===== src/rtl/dmem_arb_pkg.sv =====
// Shared types and constants for the data-memory arbiter: FSM encoding, owner ids, default widths.
package dmem_arb_pkg;

  localparam int ADDR_W_DEF = 32;
  localparam int DATA_W_DEF = 32;

  typedef enum logic [1:0] {
    IDLE   = 2'd0,
    ACCESS = 2'd1,
    RESP   = 2'd2
  } state_t;

  localparam logic OWNER_M0 = 1'b0;
  localparam logic OWNER_M1 = 1'b1;

  function automatic logic word_aligned(input logic [1:0] lsb);
    return (lsb == 2'b00);
  endfunction

endpackage


===== src/rtl/dmem_arb_pick.sv =====
// Combinational two-way picker. DMEM_ARB_RR_EN selects round-robin on ties;
// without it requester 0 has fixed priority.
module dmem_arb_pick
  import dmem_arb_pkg::*;
(
  input  logic req0,
  input  logic req1,
  input  logic last_owner,
  output logic gnt0,
  output logic gnt1,
  output logic winner
);

`ifdef DMEM_ARB_RR_EN
  always_comb begin
    winner = OWNER_M0;
    if (req0 && req1)
      winner = (last_owner == OWNER_M0) ? OWNER_M1 : OWNER_M0;
    else if (req1)
      winner = OWNER_M1;
  end
`else
  // Fixed priority ignores history; the input is kept so both builds share one port list.
  logic unused_last_owner;
  assign unused_last_owner = last_owner;

  always_comb begin
    winner = OWNER_M0;
    if (!req0 && req1)
      winner = OWNER_M1;
  end
`endif

  assign gnt0 = req0 && (winner == OWNER_M0);
  assign gnt1 = req1 && (winner == OWNER_M1);

endmodule


===== src/rtl/dmem_arbiter.sv =====
// Shares single-port Data_Memory between two word requesters (IDLE -> ACCESS -> RESP).
// Build option: DMEM_ARB_RR_EN enables round-robin tie breaking in the picker.
module dmem_arbiter
  import dmem_arb_pkg::*;
#(
  parameter int ADDR_W = ADDR_W_DEF,
  parameter int DATA_W = DATA_W_DEF
) (
  input  logic              clk,
  input  logic              rst,
  input  logic              m0_req,
  input  logic              m0_we,
  input  logic [ADDR_W-1:0] m0_addr,
  input  logic [DATA_W-1:0] m0_wdata,
  output logic              m0_gnt,
  output logic              m0_rvalid,
  output logic [DATA_W-1:0] m0_rdata,
  output logic              m0_err,
  input  logic              m1_req,
  input  logic              m1_we,
  input  logic [ADDR_W-1:0] m1_addr,
  input  logic [DATA_W-1:0] m1_wdata,
  output logic              m1_gnt,
  output logic              m1_rvalid,
  output logic [DATA_W-1:0] m1_rdata,
  output logic              m1_err,
  output logic              mem_WE,
  output logic [ADDR_W-1:0] mem_A,
  output logic [DATA_W-1:0] mem_WD,
  input  logic [DATA_W-1:0] mem_RD
);

  state_t              state;
  logic                owner;
  logic                last_owner;
  logic                acc_we;
  logic [ADDR_W-1:0]   acc_addr;
  logic [DATA_W-1:0]   acc_wdata;

  logic pick_gnt0, pick_gnt1, pick_winner;
  logic can_grant, any_gnt, in_access, aligned;

  dmem_arb_pick u_pick (
    .req0       (m0_req),
    .req1       (m1_req),
    .last_owner (last_owner),
    .gnt0       (pick_gnt0),
    .gnt1       (pick_gnt1),
    .winner     (pick_winner)
  );

  // Grants only in IDLE/RESP; reset masks them so nothing is accepted while rst is high.
  assign can_grant = (state != ACCESS) && !rst;
  assign m0_gnt    = can_grant && pick_gnt0;
  assign m1_gnt    = can_grant && pick_gnt1;
  assign any_gnt   = m0_gnt || m1_gnt;

  assign aligned   = word_aligned(acc_addr[1:0]);
  assign in_access = (state == ACCESS) && !rst;
  assign mem_WE    = in_access && acc_we && aligned;
  assign mem_A     = in_access ? acc_addr  : '0;
  assign mem_WD    = in_access ? acc_wdata : '0;

  always_ff @(posedge clk) begin
    if (any_gnt) begin
      acc_we    <= (pick_winner == OWNER_M1) ? m1_we    : m0_we;
      acc_addr  <= (pick_winner == OWNER_M1) ? m1_addr  : m0_addr;
      acc_wdata <= (pick_winner == OWNER_M1) ? m1_wdata : m0_wdata;
    end
  end

  always_ff @(posedge clk) begin
    if (rst) begin
      state      <= IDLE;
      owner      <= OWNER_M0;
      last_owner <= OWNER_M1;
      m0_rvalid  <= 1'b0;
      m1_rvalid  <= 1'b0;
      m0_err     <= 1'b0;
      m1_err     <= 1'b0;
      m0_rdata   <= '0;
      m1_rdata   <= '0;
    end else begin
      m0_rvalid <= 1'b0;
      m1_rvalid <= 1'b0;
      m0_err    <= 1'b0;
      m1_err    <= 1'b0;
      case (state)
        IDLE, RESP: begin
          if (any_gnt) begin
            owner <= pick_winner;
            state <= ACCESS;
          end else begin
            state <= IDLE;
          end
        end
        ACCESS: begin
          last_owner <= owner;
          // Misaligned or write accesses return zero data.
          if (owner == OWNER_M1) begin
            m1_rvalid <= 1'b1;
            m1_err    <= !aligned;
            m1_rdata  <= (!acc_we && aligned) ? mem_RD : '0;
          end else begin
            m0_rvalid <= 1'b1;
            m0_err    <= !aligned;
            m0_rdata  <= (!acc_we && aligned) ? mem_RD : '0;
          end
          state <= RESP;
        end
        default: state <= IDLE;
      endcase
    end
  end

endmodule


===== config.mk =====
export PLATFORM = asap7
export DESIGN_NAME = dmem_arbiter
export DESIGN_NICKNAME = d
export VERILOG_FILES = /design/src/rtl/dmem_arb_pkg.sv /design/src/rtl/dmem_arb_pick.sv /design/src/rtl/dmem_arbiter.sv
export SDC_FILE = /design/constraint.sdc
export NUM_CORES = 1
export LEC_CHECK = 0
export CAP_MARGIN = 15
export CORE_MARGIN = 1
export CORE_UTILIZATION = 45
export CORNER = BC
export CTS_CLUSTER_SIZE = 14
export DETAILED_ROUTE_END_ITERATION = 8
export DONT_BUFFER_PORTS = 1
export PLACE_DENSITY = 0.64
export SYNTH_ARGS = -nofsm -noshare
export SYNTH_HDL_FRONTEND = slang
export SYNTH_SLANG_ARGS = --single-unit

===== constraint.sdc =====
# times in ps, capacitances in fF
create_clock -name clk -period 344 [get_ports clk]
set_input_delay 51.6 -clock clk [delete_from_list [all_inputs] [get_ports clk]]
set_output_delay 51.6 -clock clk [all_outputs]
set_load 5 [all_outputs]

===== asap7_excerpts/config.mk =====
# Excerpt of asap7/config.mk
# The design's config.mk overrides what is set with ?=.
export DONT_USE_CELLS          = *x1p*_ASAP7* *xp*_ASAP7*
export DONT_USE_CELLS          += SDF* ICG*
export MIN_ROUTING_LAYER       ?= M2
export MIN_CLK_ROUTING_LAYER   ?= M4
export MAX_ROUTING_LAYER       ?= M7

===== asap7_excerpts/tech.lef =====
# Excerpt of asap7/lef/asap7_tech_1x_201209.lef
LAYER M1
  TYPE ROUTING ;
  DIRECTION VERTICAL ;
  PITCH 0.036 ;
  WIDTH 0.018 ;
END M1
LAYER M2
  TYPE ROUTING ;
  DIRECTION HORIZONTAL ;
  WIDTH 0.018 ;
  PITCH 0.045 0.036 ;
END M2
LAYER M3
  TYPE ROUTING ;
  DIRECTION VERTICAL ;
  PITCH 0.036 ;
  WIDTH 0.018 ;
END M3
LAYER M4
  TYPE ROUTING ;
  DIRECTION HORIZONTAL ;
  PITCH 0.048 ;
  WIDTH 0.024 ;
END M4
LAYER M5
  TYPE ROUTING ;
  DIRECTION VERTICAL ;
  PITCH 0.048 ;
  WIDTH 0.024 ;
END M5
LAYER M6
  TYPE ROUTING ;
  DIRECTION HORIZONTAL ;
  PITCH 0.064 ;
  WIDTH 0.032 ;
END M6
LAYER M7
  TYPE ROUTING ;
  DIRECTION VERTICAL ;
  PITCH 0.064 ;
  WIDTH 0.032 ;
  TYPE ROUTING ;
  DIRECTION VERTICAL ;
END M7
# Excerpt of asap7/lef/asap7sc7p5t_28_R_1x_220121a.lef
SITE asap7sc7p5t
  CLASS CORE ;
  SIZE 0.054 BY 0.270 ;
END asap7sc7p5t

===== asap7_excerpts/setRC.tcl =====
# Excerpt of asap7/setRC.tcl
# kohm/um and fF/um, for estimates until the routed wires are extracted.
set_layer_rc -layer M2 -resistance 4.62311E-02 -capacitance 1.84542E-01
set_layer_rc -layer M3 -resistance 3.63251E-02 -capacitance 1.53955E-01
set_layer_rc -layer M4 -resistance 2.03083E-02 -capacitance 1.89434E-01
set_layer_rc -layer M5 -resistance 1.93005E-02 -capacitance 1.71593E-01
set_layer_rc -layer M6 -resistance 1.18619E-02 -capacitance 1.76146E-01
set_layer_rc -layer M7 -resistance 1.25311E-02 -capacitance 1.47030E-01
set_wire_rc -signal -resistance 3.23151E-02 -capacitance 1.73323E-01
set_wire_rc -clock -resistance 5.13971E-02 -capacitance 1.44549E-01

===== asap7_excerpts/cells.lib =====
/* An excerpt, not the whole library; the values are those that the flow read. It holds, for a
   selection of cell families, the type with the most instances after synthesis of run 1. It also
   covers part of the worst setup path after synthesis of run 1. Delay tables are given for some
   arcs of that path. Further tables are examples, with their first few index points only. All files
   have the units and conditions of the first. Other cells, attributes and tables are omitted. */
/* asap7/lib/NLDM/asap7sc7p5t_AO_RVT_FF_nldm_211120.lib.gz */
library (asap7sc7p5t_AO_RVT_FF_nldm_211120) {
  delay_model : table_lookup;
  capacitive_load_unit (1,ff);
  leakage_power_unit : "1pW";
  time_unit : "1ps";
  voltage_unit : "1V";
  nom_temperature : 0;
  nom_voltage : 0.77;
  operating_conditions (PVT_0P77V_0C) {
    process : 1;
    temperature : 0;
    voltage : 0.77;
  }
  power_lut_template (power_template_7x7_x1) {
    variable_1 : input_transition_time;
    variable_2 : total_output_net_capacitance;
  }
  cell (AO21x1_ASAP7_75t_R) {
    area : 0.08748;
    leakage_power () {
      value : 82.0151;
    }
    pin (Y) {
      direction : output;
      function : "(A1 * A2) + (B)";
      internal_power () {
        related_pin : "B";
        when : "(!A1 * !A2)";
        rise_power (power_template_7x7_x1) {
          index_1 ("5, 10, 20");
          index_2 ("0.72, 1.44");
          values ( \
            "0.124563, 0.130423", \
            "0.118582, 0.123404", \
            "0.11508, 0.119451" \
          );
        }
      }
    }
    pin (A1) {
      direction : input;
      capacitance : 0.620008;
    }
    pin (A2) {
      direction : input;
      capacitance : 0.634173;
    }
    pin (B) {
      direction : input;
      capacitance : 0.634463;
    }
  }
}
/* asap7/lib/NLDM/asap7sc7p5t_INVBUF_RVT_FF_nldm_220122.lib.gz */
library (asap7sc7p5t_INVBUF_RVT_FF_nldm_211120) {
  lu_table_template (delay_template_7x7_x1) {
    variable_1 : input_net_transition;
    variable_2 : total_output_net_capacitance;
  }
  cell (INVx1_ASAP7_75t_R) {
    area : 0.04374;
    leakage_power () {
      value : 32.6162;
    }
    pin (Y) {
      direction : output;
      function : "!A";
      timing () {
        related_pin : "A";
        timing_sense : negative_unate;
        timing_type : combinational;
        cell_fall (delay_template_7x7_x1) {
          index_1 ("5, 10, 20, 40, 80, 160, 320");
          index_2 ("0.72, 1.44, 2.88, 5.76, 11.52, 23.04, 46.08");
          values ( \
            "4.69356, 6.37879, 9.72935, 16.3992, 29.7051, 56.2699, 109.458", \
            "5.91043, 7.93671, 11.3697, 17.9746, 31.2557, 57.8164, 110.967", \
            "7.4414, 10.1602, 14.3589, 21.2492, 34.4354, 61.0358, 114.182", \
            "9.35102, 13.0167, 18.6943, 27.2499, 40.9069, 67.4718, 120.526", \
            "11.6061, 16.525, 24.021, 35.6269, 53.035, 80.1167, 133.667", \
            "14.0438, 20.6049, 30.6629, 45.8437, 69.4384, 104.651, 159.314", \
            "15.9662, 24.7547, 38.2493, 58.9832, 90.5531, 137.12, 207.424" \
          );
        }
      }
    }
    pin (A) {
      direction : input;
      capacitance : 0.683716;
    }
  }
}
/* asap7/lib/NLDM/asap7sc7p5t_SIMPLE_RVT_FF_nldm_211120.lib.gz */
library (asap7sc7p5t_SIMPLE_RVT_FF_nldm_250407) {
  lu_table_template (delay_template_7x7) {
    variable_1 : input_net_transition;
    variable_2 : total_output_net_capacitance;
  }
  cell (AND3x1_ASAP7_75t_R) {
    area : 0.08748;
    cell_leakage_power : 64.4823;
    leakage_power () {
      value : 64.4823;
    }
    pin (Y) {
      direction : output;
      function : "(A * B * C)";
    }
    pin (A) {
      direction : input;
      capacitance : 0.653322;
    }
    pin (B) {
      direction : input;
      capacitance : 0.612447;
    }
    pin (C) {
      direction : input;
      capacitance : 0.645417;
    }
  }
  cell (NAND2x1_ASAP7_75t_R) {
    area : 0.08748;
    cell_leakage_power : 73.0228;
    leakage_power () {
      value : 73.0228;
    }
    pin (Y) {
      direction : output;
      function : "(!A) + (!B)";
    }
    pin (A) {
      direction : input;
      capacitance : 1.07898;
    }
    pin (B) {
      direction : input;
      capacitance : 1.08055;
    }
  }
  cell (NOR2x1_ASAP7_75t_R) {
    area : 0.08748;
    pin (Y) {
      direction : output;
      function : "(!A * !B)";
      timing () {
        related_pin : "B";
        timing_sense : negative_unate;
        timing_type : combinational;
        cell_rise (delay_template_7x7) {
          index_1 ("5, 10, 20, 40, 80, 160, 320");
          index_2 ("0.72, 1.44, 2.88, 5.76, 11.52, 23.04, 46.08");
          values ( \
            "5.97304, 7.93538, 11.7201, 19.1487, 33.8854, 63.3077, 122.093", \
            "7.35075, 9.4301, 13.2457, 20.7021, 35.4657, 64.9064, 123.721", \
            "9.11875, 11.9025, 16.3684, 23.8618, 38.6546, 68.128, 126.977", \
            "11.4874, 15.1058, 20.9371, 30.0901, 45.1159, 74.5354, 133.43", \
            "14.5919, 19.3293, 27.0275, 39.0425, 57.5385, 87.6138, 146.398", \
            "18.7822, 24.9336, 34.8863, 50.7146, 75.1764, 112.421, 172.605", \
            "24.3169, 32.3296, 45.2711, 65.9873, 98.0907, 147.468, 222.148" \
          );
        }
      }
    }
    pin (A) {
      direction : input;
      capacitance : 1.08944;
    }
    pin (B) {
      direction : input;
      capacitance : 1.10419;
    }
  }
}
/* asap7/lib/NLDM/asap7sc7p5t_SEQ_RVT_FF_nldm_220123.lib */
library (asap7sc7p5t_SEQ_RVT_FF_nldm_220123) {
  lu_table_template (delay_template_7x7) {
    variable_1 : input_net_transition;
    variable_2 : total_output_net_capacitance;
  }
  power_lut_template (passive_power_template_7x1) {
    variable_1 : input_transition_time;
  }
  cell (DFFHQNx1_ASAP7_75t_R) {
    area : 0.2916;
    leakage_power () {
      value : 150.698;
    }
    pin (QN) {
      direction : output;
      function : "IQN";
      timing () {
        related_pin : "CLK";
        timing_sense : non_unate;
        timing_type : rising_edge;
        cell_rise (delay_template_7x7) {
          index_1 ("5, 10, 20, 40, 80, 160, 320");
          index_2 ("0.72, 1.44, 2.88, 5.76, 11.52, 23.04, 46.08");
          values ( \
            "33.7549, 37.0862, 42.5329, 51.6495, 67.6078, 98.0141, 158.312", \
            "35.3278, 38.6193, 44.0722, 53.2093, 69.1807, 99.5755, 159.863", \
            "37.8917, 41.225, 46.6707, 55.7888, 71.7458, 102.15, 162.447", \
            "41.5975, 44.9369, 50.3807, 59.4977, 75.4545, 105.863, 166.15", \
            "46.4214, 49.7606, 55.2055, 64.3239, 80.2705, 110.691, 170.977", \
            "52.6827, 56.0193, 61.4665, 70.5944, 86.5556, 116.977, 177.287", \
            "60.1412, 63.481, 68.9239, 78.0464, 94.0076, 124.42, 184.711" \
          );
        }
      }
    }
    pin (CLK) {
      direction : input;
      capacitance : 0.52201;
      internal_power () {
        when : "(!D * !QN)";
        fall_power (passive_power_template_7x1) {
          index_1 ("5, 10, 20");
          values ( \
            "0.729938, 0.724046, 0.718802" \
          );
        }
      }
    }
    pin (D) {
      direction : input;
      capacitance : 0.62135;
    }
    ff (IQN,IQNN) {
      clocked_on : "CLK";
      next_state : "!D";
    }
  }
}

* Use of the excerpt's cells after synthesis of run 1
Instances and area:
- DFFHQNx1 | count 136, total area 39.658 sq um
- AO21x1 | count 129, total area 11.285 sq um
- AND3x1 | count 101, total area 8.835 sq um
- NAND2x1 | count 100, total area 8.748 sq um
- INVx1 | count 76, total area 3.324 sq um
- NOR2x1 | count 66, total area 5.774 sq um
- types not in the excerpt (12) | count 179, total area 17.948 sq um
- total | count 787, total area 95.572 sq um

* Cell delays on the worst setup path before layout of run 1
No wires, ideal clock.
Start of the path: kind register -> output, launch clock arrival 0.0 ps
Arcs:
- DFFHQNx1 | timing arc CLK -> QN, edge in and out rise -> rise, input slew 0.0 ps, load 2.33 fF, cell delay 38.9 ps
- INVx1 | timing arc A -> Y, edge in and out rise -> fall, input slew 22.7 ps, load 2.50 fF, cell delay 13.8 ps
- OR3x1 | timing arc A -> Y, edge in and out fall -> fall, input slew 17.2 ps, load 1.88 fF, cell delay 25.1 ps
- BUFx3 | timing arc A -> Y, edge in and out fall -> fall, input slew 14.8 ps, load 8.86 fF, cell delay 22.2 ps
- BUFx2 | timing arc A -> Y, edge in and out fall -> fall, input slew 17.8 ps, load 10.60 fF, cell delay 29.3 ps
- NOR2x1 | timing arc B -> Y, edge in and out fall -> rise, input slew 29.0 ps, load 5.00 fF, cell delay 24.5 ps
End of the path: data arrival time 153.8 ps, data required time 292.4 ps, setup slack 138.6 ps

==> flow_summary.ini, run 1 <==
[power]
p_sw_share_pct = 27.18
ir_drop_mv = 4.238
clock_power_share_pct = 41.3
pwr-share-comb_pct = 18.2
power.leakage_nw = 61.36
seqPwrFrac_pct = 40.5
power.switching_mw = 0.5244
intPower_mw = 1.405
power.density_nw_per_um2 = 18720

[grt]
grt_max_degree = 70
track_usage_pct = 8.938
grt_pass1_vias = 6366
grt-ovfl-total = 0
grt_pass1_wl_mm = 3.215

[synthesis]
syn_area_per_cell_um2 = 0.1214
synthSimpleGateAreaFrac_pct = 25.11
yosys_warnings = 1
ys_ff_latch = 136
yosysSeqAreaShare_pct = 41.50
synth_fa_ha_area_share_pct = 0
synth_comb_area_leader = simple AND/OR/NAND/NOR gates
yosysUniqueCellTypes = 18
postSynthCellCount = 787
syn_area_um2 = 95.57
synth_xor_area_share_pct = 0
synth_compound_area_share_pct = 23.07
syn_nets = 953

[final_layout]
utilization_pct = 49.58
antennaDiodeCount = 0
final_layout_size_suffix_gt1_share_pct = 22.92
nets = 947
fill_cells = 1060
area_delta_synth_final_pct = 7.826

[worst_setup_path]
crit_chain = INVx1 > OR3x2 > BUFx6f > NOR2x1
cp_slowest_cell = OR3x2
end_kind = output port
worst-path-max-fanout = 27
path_class = flop to output port
crit_family = simple AND/OR/NAND/NOR gates
reg2reg_depth = 4
rr_startpoint = state[1]$_SDFF_PP0_
ff2ff_setup_slack_ps = 130
max_stage_delay_ps = 58
required_ps = 292
rr_endpoint = m0_rdata[5]$_SDFFE_PP0P_
crit_path_start_kind = flop
path_buf_inv = 2
cp.arrival_ps = 264

[floorplan]
die_area_um2 = 274.7
ioPinCount = 301
num_rows = 53
fp.coreArea_um2 = 207.9
initial_core_util_pct = 45.98
die_y_um = 16.57
die_w_um = 16.57

[detailed_routing]
m2Wirelength_um = 793
first_iter_violations = 184
drt-vias-per-instance = 7.471
m3_length_um = 862
drc = 0
ant_nets = 0
vias = 6724
postRouteWirelength_mm = 2.124
dr.pass1.iters = 6
wl_per_cell_um = 2.360
route.m4.wl_um = 330

[worst_hold_path]
hold_end = acc_addr[30]$_DFFE_PP_
worstHoldStart = m0_addr[30]
worstHoldPathCells = 2
hold_class = input port to flop

[sta]
hold_viol_final = 0
layout_min_cycle_time_ps = 315.7
slew_headroom_pct = 40.17
fin_skew_ps = 3.420
max_freq_mhz = 3168
setup_viol = 0
drv_slew = 0
fin_crit_sh_pct = 91.77
tns_ps = 0
rsz0062_at_grt = false
worst_pin_slew_ps = 191.5

[clock_tree]
clockBufferDepth = 2
clock_latency_ps = 62
htree_levels = 4
cts.repair.resized = 0
numCtsBuffers = 17
cts_sinks = 136
cts_tree = built
clk_pin_slew_ps = 13
cts-root-buf = BUFx4

[placed_design]
hpwl_mm = 1.513
gp_congestion = 0.5647
port_buffers = 0

[status]
outcome = completed

[run]
drv_cap = 0
[cell families after synthesis]
logic type | count (synthesis)
and+or+nand+nor | 274
AOI/OAI and AO/OA | 229
buffers and inverters | 148
DFF | 136
[through the flow]
stage	hold slack, ps	setup slack, ps	cell area (µm²)	power (mW)	instances
final	4.702	28.31	103.1	1.929	900
after global routing	1.100	19.29	103.1	1.975	900
after global placement	44.73	102.3	93.30	1.137	833
after detailed placement	44.67	97.79	93.30	1.140	833
after CTS	1.631	30.94	101.8	1.931	883
after floorplan	43.68	138.6	95.57	1.133	787
[worst register-to-register path, delay by kind of cell, from the launching register on]
family | cells | stage delay (ps)
DFF | 1 | 44
AOI/OAI and AO/OA | 2 | 74
and+or+nand+nor | 1 | 79
buffers and inverters | 1 | 16
[synthesized netlist by cell type]
cell | number | area [µm²]
DFFHQNx1 | 136 | 39.66
AO21x1 | 129 | 11.28
AND3x1 | 101 | 8.835
NAND2x1 | 100 | 8.748
INVx1 | 76 | 3.324
NOR2x1 | 66 | 5.774
OA21x2 | 66 | 6.736
BUFx2 | 41 | 2.989
OA211x2 | 32 | 3.732
BUFx3 | 21 | 1.837
BUFx12f | 4 | 1.050
BUFx4f | 4 | 0.4666
OR3x1 | 4 | 0.3499
AND2x2 | 2 | 0.1750
AO221x1 | 2 | 0.2916
AND5x1 | 1 | 0.1166
BUFx6f | 1 | 0.1458
INVx2 | 1 | 0.05832
[power groups by stage]
stage               Sequential (mW)  Clock, mW  Combinational (mW)
CTS                           0.782      0.802               0.347
global route                  0.786      0.824               0.365
floorplan                     0.791          0               0.342
global placement              0.800          0               0.337
finish                        0.782      0.797               0.350
detailed placement            0.799          0               0.341
[repair_timing]
action / in CTS / in global routing
hold buffers: 18 / 17
endpoints found under the hold margin: 18 / 17
setup buffers: 0 / 0
[layout make-up]
class / instances / area (µm²) / share of cell area, %
multi-input combinational: 503 / 46.09 / 44.72
timing repair buffer: 46 / 3.630 / 3.523
tap: 106 / 3.091 / 2.999
inverter: 77 / 3.383 / 3.282
clock buffer: 26 / 6.167 / 5.985
sequential: 136 / 39.66 / 38.48
clock inverter: 6 / 1.035 / 1.005
[sequential cells by signal, indices dropped and copies added, names as in the netlist]
signal / count
m0_err: 1
state: 2
acc_addr: 32
acc_wdata: 32
owner: 1
m1_err: 1
m1_rvalid: 1
acc_we: 1
m1_rdata: 32
m0_rdata: 32
m0_rvalid: 1
[how the worst max path moves through the flow]
stage | depth (start not counted) | to | start | slack, ps
2_1_floorplan | 5 | mem_WD[22] | state[1]$_SDFF_PP0_ | 139
6_report | 4 | mem_A[29] | state[1]$_SDFF_PP0_ | 28
3_5_place_dp | 4 | mem_A[29] | state[1]$_SDFF_PP0_ | 98
3_3_place_gp | 4 | mem_A[0] | state[1]$_SDFF_PP0_ | 102
4_1_cts | 4 | mem_A[29] | state[1]$_SDFF_PP0_ | 31
5_1_grt | 4 | mem_A[29] | state[1]$_SDFF_PP0_ | 19
[layout by cell type, fill, tap and decap left out]
| cell | n |
|---|---|
| AO221x2 | 1 |
| BUFx10 | 16 |
| AND5x1 | 1 |
| INVx6 | 1 |
| BUFx6f | 2 |
| AO21x1 | 129 |
| OR3x2 | 2 |
| AND3x1 | 101 |
| OA211x2 | 32 |
| BUFx3 | 9 |
| NAND2x1 | 100 |
| BUFx4 | 1 |
| OA21x2 | 66 |
| CKINVDCx5p33 | 2 |
| AO221x1 | 1 |
| BUFx2 | 37 |
| AND2x2 | 2 |
| BUFx12 | 2 |
| OR3x1 | 2 |
| BUFx24 | 5 |
| INVx3 | 1 |
| DFFHQNx1 | 136 |
| INVx1 | 76 |
| INVx2 | 1 |
| INVx5 | 2 |
| NOR2x1 | 66 |
[layer usage]
layer / part of all wire (%) / global-route usage (%)
M7: 0 / 0
M6: 0 / 0
M5: 6.5 / 4.005
M4: 16 / 5.881
M3: 41 / 14.95
M2: 37 / 19.72
Note: power is estimated with default switching activity, not from simulation.
==> run 2, diff against run 1 <==
--- a/config.mk
+++ b/config.mk
@@ -9,6 +9,8 @@
 export CORE_MARGIN = 1
 export CORE_UTILIZATION = 45
 export CORNER = BC
+export CTS_BUF_LIST = BUFx8_ASAP7_75t_R
+export CTS_CLUSTER_DIAMETER = 5
 export CTS_CLUSTER_SIZE = 14
 export DETAILED_ROUTE_END_ITERATION = 8
 export DONT_BUFFER_PORTS = 1
==> flow_summary.ini, run 2 (same netlist as run 1, synthesis figures left out) <==
[power]
power.leakage_nw = 56.84
pwr-share-comb_pct = 21.0
power.density_nw_per_um2 = 16600
p_sw_share_pct = 31.31
power.switching_mw = 0.5097
ir_drop_mv = 3.782
clock_power_share_pct = 31.0
design_power_total_mw = 1.628
intPower_mw = 1.118
seqPwrFrac_pct = 48.0

[sta]
rsz0062_at_grt = false
layout_min_cycle_time_ps = 300.7
tns_ps = 0
slew_headroom_pct = 44.27
fin_crit_sh_pct = 87.41
drv_slew = 0
setup_viol = 0
max_freq_mhz = 3326
fin_skew_ps = 2.966
worst_pin_slew_ps = 178.3
hold_viol_final = 0

[clock_tree]
cts_tree = built
clk_pin_slew_ps = 12
clockBufferDepth = 2
cts_setup_buffers = 0
clock_latency_ps = 47
postCtsHoldBufs = 1
htree_levels = 4
numCtsBuffers = 17
cts-root-buf = BUFx8
cts_sinks = 136
cts.repair.resized = 0

[placed_design]
hpwl_mm = 1.513
place_inst = 833
gp_congestion = 0.5647
port_buffers = 0

[floorplan]
die_area_um2 = 274.7
fp.coreArea_um2 = 207.9
die_w_um = 16.57
num_rows = 53
initial_core_util_pct = 45.98
ioPinCount = 301
die_y_um = 16.57

[worst_setup_path]
critPathLaunch = state[1]$_SDFF_PP0_
cp.arrival_ps = 249
path_class = flop to output port
crit_chain = INVx1 > OR3x2 > BUFx6f > NOR2x1
required_ps = 292
cp_slowest_cell = OR3x2
crit_family = simple AND/OR/NAND/NOR gates
max_stage_delay_ps = 57
end_kind = output port
worst-path-max-fanout = 27
path_depth = 4
path_buf_inv = 2
rr_startpoint = state[1]$_SDFF_PP0_
crit_path_start_kind = flop
reg2reg_depth = 4

[grt]
grt-ovfl-total = 0
grt_pass1_vias = 6261
track_usage_pct = 8.823
grt_pass1_wl_mm = 3.169
grt_max_degree = 70

[worst_hold_path]
worstHoldStart = rst
hold_class = input port to flop
worstHoldPathCells = 2

[final_layout]
layout_common_cells = 136 x DFFHQNx1, 129 x AO21x1, 101 x AND3x1
instances_no_fill = 866
antennaDiodeCount = 0
final_layout_size_suffix_gt1_share_pct = 19.21
nets = 913
area_delta_synth_final_pct = 2.563
layout_commonest_cell = DFFHQNx1
utilization_pct = 47.16

[detailed_routing]
drt-vias-per-instance = 7.525
ant_nets = 0
dr.pass1.iters = 4
postRouteWirelength_mm = 2.064
first_iter_violations = 201
wl_per_cell_um = 2.383
vias = 6517
drc = 0

[status]
outcome = completed

[run]
drv_cap = 0
-- run 2: path summary, 6_finish.rpt --
kind / to / slack, ps
worst max-delay path: mem_A[29] / 43
worst min-delay path: owner$_SDFFE_PP0P_ / 10
worst max register to register: m0_rdata[5]$_SDFFE_PP0P_ / 131
worst min register to register: m1_rdata[28]$_SDFFE_PP0P_ / 45
-- run 2: worst reg2reg max path, stage delays in order (launching register included) --
cell	delay, ps
DFFHQNx1	44
INVx1	16
OR3x1	80
AO21x1	46
OA211x2	26
-- run 2: per-layer routing --
layer / GRT usage [%] / wire length [µm]
M2: 19.12 / 769
M3: 14.76 / 836
M4: 5.979 / 312
M5: 4.151 / 145
M6: 0 / 0
M7: 0 / 0
-- run 2: final cells by class --
| cell class | count | area [µm²] |
|---|---|---|
| fill | 1076 | 109.8 |
| multi-input combinational | 503 | 46.09 |
| sequential | 136 | 39.66 |
| inverter | 77 | 3.383 |
| tap | 106 | 3.091 |
| clock buffer | 17 | 2.974 |
| clock inverter | 15 | 1.677 |
| timing repair buffer | 12 | 1.152 |
-- run 2: power groups by stage --
| stage | Sequential (mW) | Clock [mW] | Combinational, mW |
|---|---|---|---|
| CTS | 0.782 | 0.512 | 0.342 |
| detailed placement | 0.799 | 0 | 0.341 |
| floorplan | 0.791 | 0 | 0.342 |
| finish | 0.781 | 0.505 | 0.341 |
| global placement | 0.800 | 0 | 0.337 |
| global route | 0.785 | 0.532 | 0.355 |
-- run 2: stage by stage --
stage | instance area (µm²) | hold slack, ps | setup WS (ps)
6_report | 98.02 | 10.23 | 43.30
5_1_grt | 98.02 | 6.719 | 34.14
4_1_cts | 98.02 | 8.240 | 44.92
3_5_place_dp | 93.30 | 44.67 | 97.79
3_3_place_gp | 93.30 | 44.73 | 102.3
2_1_floorplan | 95.57 | 43.68 | 138.6
==> run 3, diff against run 2 <==
--- a/config.mk
+++ b/config.mk
@@ -6,7 +6,7 @@
 export NUM_CORES = 1
 export LEC_CHECK = 0
 export CAP_MARGIN = 15
-export CORE_MARGIN = 1
+export CORE_MARGIN = 1.2
 export CORE_UTILIZATION = 45
 export CORNER = BC
 export CTS_BUF_LIST = BUFx8_ASAP7_75t_R
==> flow_summary.ini, run 3 (same netlist as run 1, synthesis figures left out) <==
[run]
drv_cap = 0

[clock_tree]
cts_tree = built
postCtsHoldBufs = 1
htree_levels = 4
numCtsBuffers = 17
clockBufferDepth = 2
cts-root-buf = BUFx8
clock_latency_ps = 47
cts_sinks = 136
cts.repair.resized = 0
cts_setup_buffers = 0
clk_pin_slew_ps = 13

[detailed_routing]
vias = 6536
wl_per_cell_um = 2.487
drt-vias-per-instance = 7.547
postRouteWirelength_mm = 2.154
m3_length_um = 868
drc = 0
m2Wirelength_um = 799
dr.pass1.iters = 4
ant_nets = 0
first_iter_violations = 147
route.m4.wl_um = 322

[floorplan]
initial_core_util_pct = 45.98
fp.coreArea_um2 = 207.9
die_y_um = 16.97
ioPinCount = 301
die_w_um = 16.97
die_area_um2 = 288.1
num_rows = 53

[worst_setup_path]
rr_endpoint = acc_addr[0]$_DFFE_PP_
reg2reg_depth = 5
cp_slowest_cell = OR3x2
crit_path_start_kind = flop
worst-path-max-fanout = 26
rr_startpoint = state[0]$_SDFF_PP0_
max_stage_delay_ps = 59
end_kind = output port
cp.arrival_ps = 249
ff2ff_setup_slack_ps = 118
path_class = flop to output port
crit_chain = INVx1 > OR3x2 > BUFx6f > NOR2x1
path_buf_inv = 2
crit_family = simple AND/OR/NAND/NOR gates
required_ps = 292

[grt]
grt_max_degree = 70
grt_pass1_vias = 6226
grt_pass1_wl_mm = 3.226
grt-ovfl-total = 0
track_usage_pct = 8.711

[final_layout]
layout_commonest_cell = DFFHQNx1
layout_common_cells = 136 x DFFHQNx1, 129 x AO21x1, 101 x AND3x1
antennaDiodeCount = 0
nets = 913
final_layout_size_suffix_gt1_share_pct = 19.21
area_delta_synth_final_pct = 2.685

[worst_hold_path]
worstHoldStart = rst
hold_end = owner$_SDFFE_PP0P_
hold_class = input port to flop
worstHoldPathCells = 2

[sta]
hold_viol_final = 0
slew_headroom_pct = 43.84
fin_crit_sh_pct = 87.48
worst_pin_slew_ps = 179.7
fin_skew_ps = 2.698
drv_slew = 0
setup_viol = 0
max_freq_mhz = 3323
rsz0062_at_grt = false
layout_min_cycle_time_ps = 300.9
tns_ps = 0

[placed_design]
port_buffers = 0
hpwl_mm = 1.600
gp_congestion = 0.5652

[status]
outcome = completed

[power]
power.density_nw_per_um2 = 16590
power.leakage_nw = 57.04
ir_drop_mv = 4.513
design_power_total_mw = 1.628
[run 3: cell count changes in the layout (fill, tap and decap cells not counted)]
| cell | delta |
|---|---|
| BUFx3 | -2 |
| BUFx6f | +2 |
| INVx3 | +2 |
| INVx4 | -2 |
| INVx5 | +2 |
| INVx2 | -1 |
| INVx6 | -1 |
[run 3: where the power goes]
part / total (mW) / switching [mW] / internal, mW
clock: 0.505 / 0.257 / 0.248
sequential: 0.782 / 0.0637 / 0.718
combinational: 0.342 / 0.189 / 0.153
[run 3: stage by stage]
stage	util, %	setup WS [ps]	instance area, µm²	hold WS, ps	cells
3_3_place_gp	44.94	105.5	93.41	44.81	833
3_5_place_dp	44.94	101.2	93.41	44.49	833
4_1_cts	47.21	46.96	98.14	7.146	866
6_report	47.21	43.06	98.14	8.290	866
5_1_grt	47.21	33.91	98.14	6.342	866
2_1_floorplan	-	138.6	95.57	43.68	787
[run 3: layer usage]
metal,track usage (%),up-vias,share of wire [%]
M4,5.179,150,15
M7,0,-,0
M6,0,0,0
M1,-,2517,-
M3,14.94,529,40
M2,19.35,3340,37
M5,3.783,0,7.6
[run 3: worst register-to-register path: cells and delay by family (launching register included)]
family	cells	stage delay (ps)
AO/OA/AOI/OAI	2	73
AND/OR/NAND/NOR	1	25
flip-flops	1	54
buffers and inverters	2	67
[run 3: worst max-delay path by stage]
stage,from,end,slack (ps),cells after the start
6_report,state[1]$_SDFF_PP0_,mem_A[28],43,4
5_1_grt,state[1]$_SDFF_PP0_,mem_A[28],34,4
4_1_cts,state[1]$_SDFF_PP0_,mem_A[30],47,4
3_5_place_dp,state[1]$_SDFF_PP0_,mem_A[30],101,4
3_3_place_gp,state[1]$_SDFF_PP0_,mem_WD[0],105,4
2_1_floorplan,state[1]$_SDFF_PP0_,mem_WD[22],139,5
[run 3: cell type report]
class / count / area (µm²)
clock buffers: 17 / 2.974
clock inverters: 15 / 1.677
fillers: 1047 / 109.7
inverters: 77 / 3.383
multi-input cells: 503 / 46.09
flip-flops and latches: 136 / 39.66
well taps: 106 / 3.091
repair buffers: 12 / 1.268
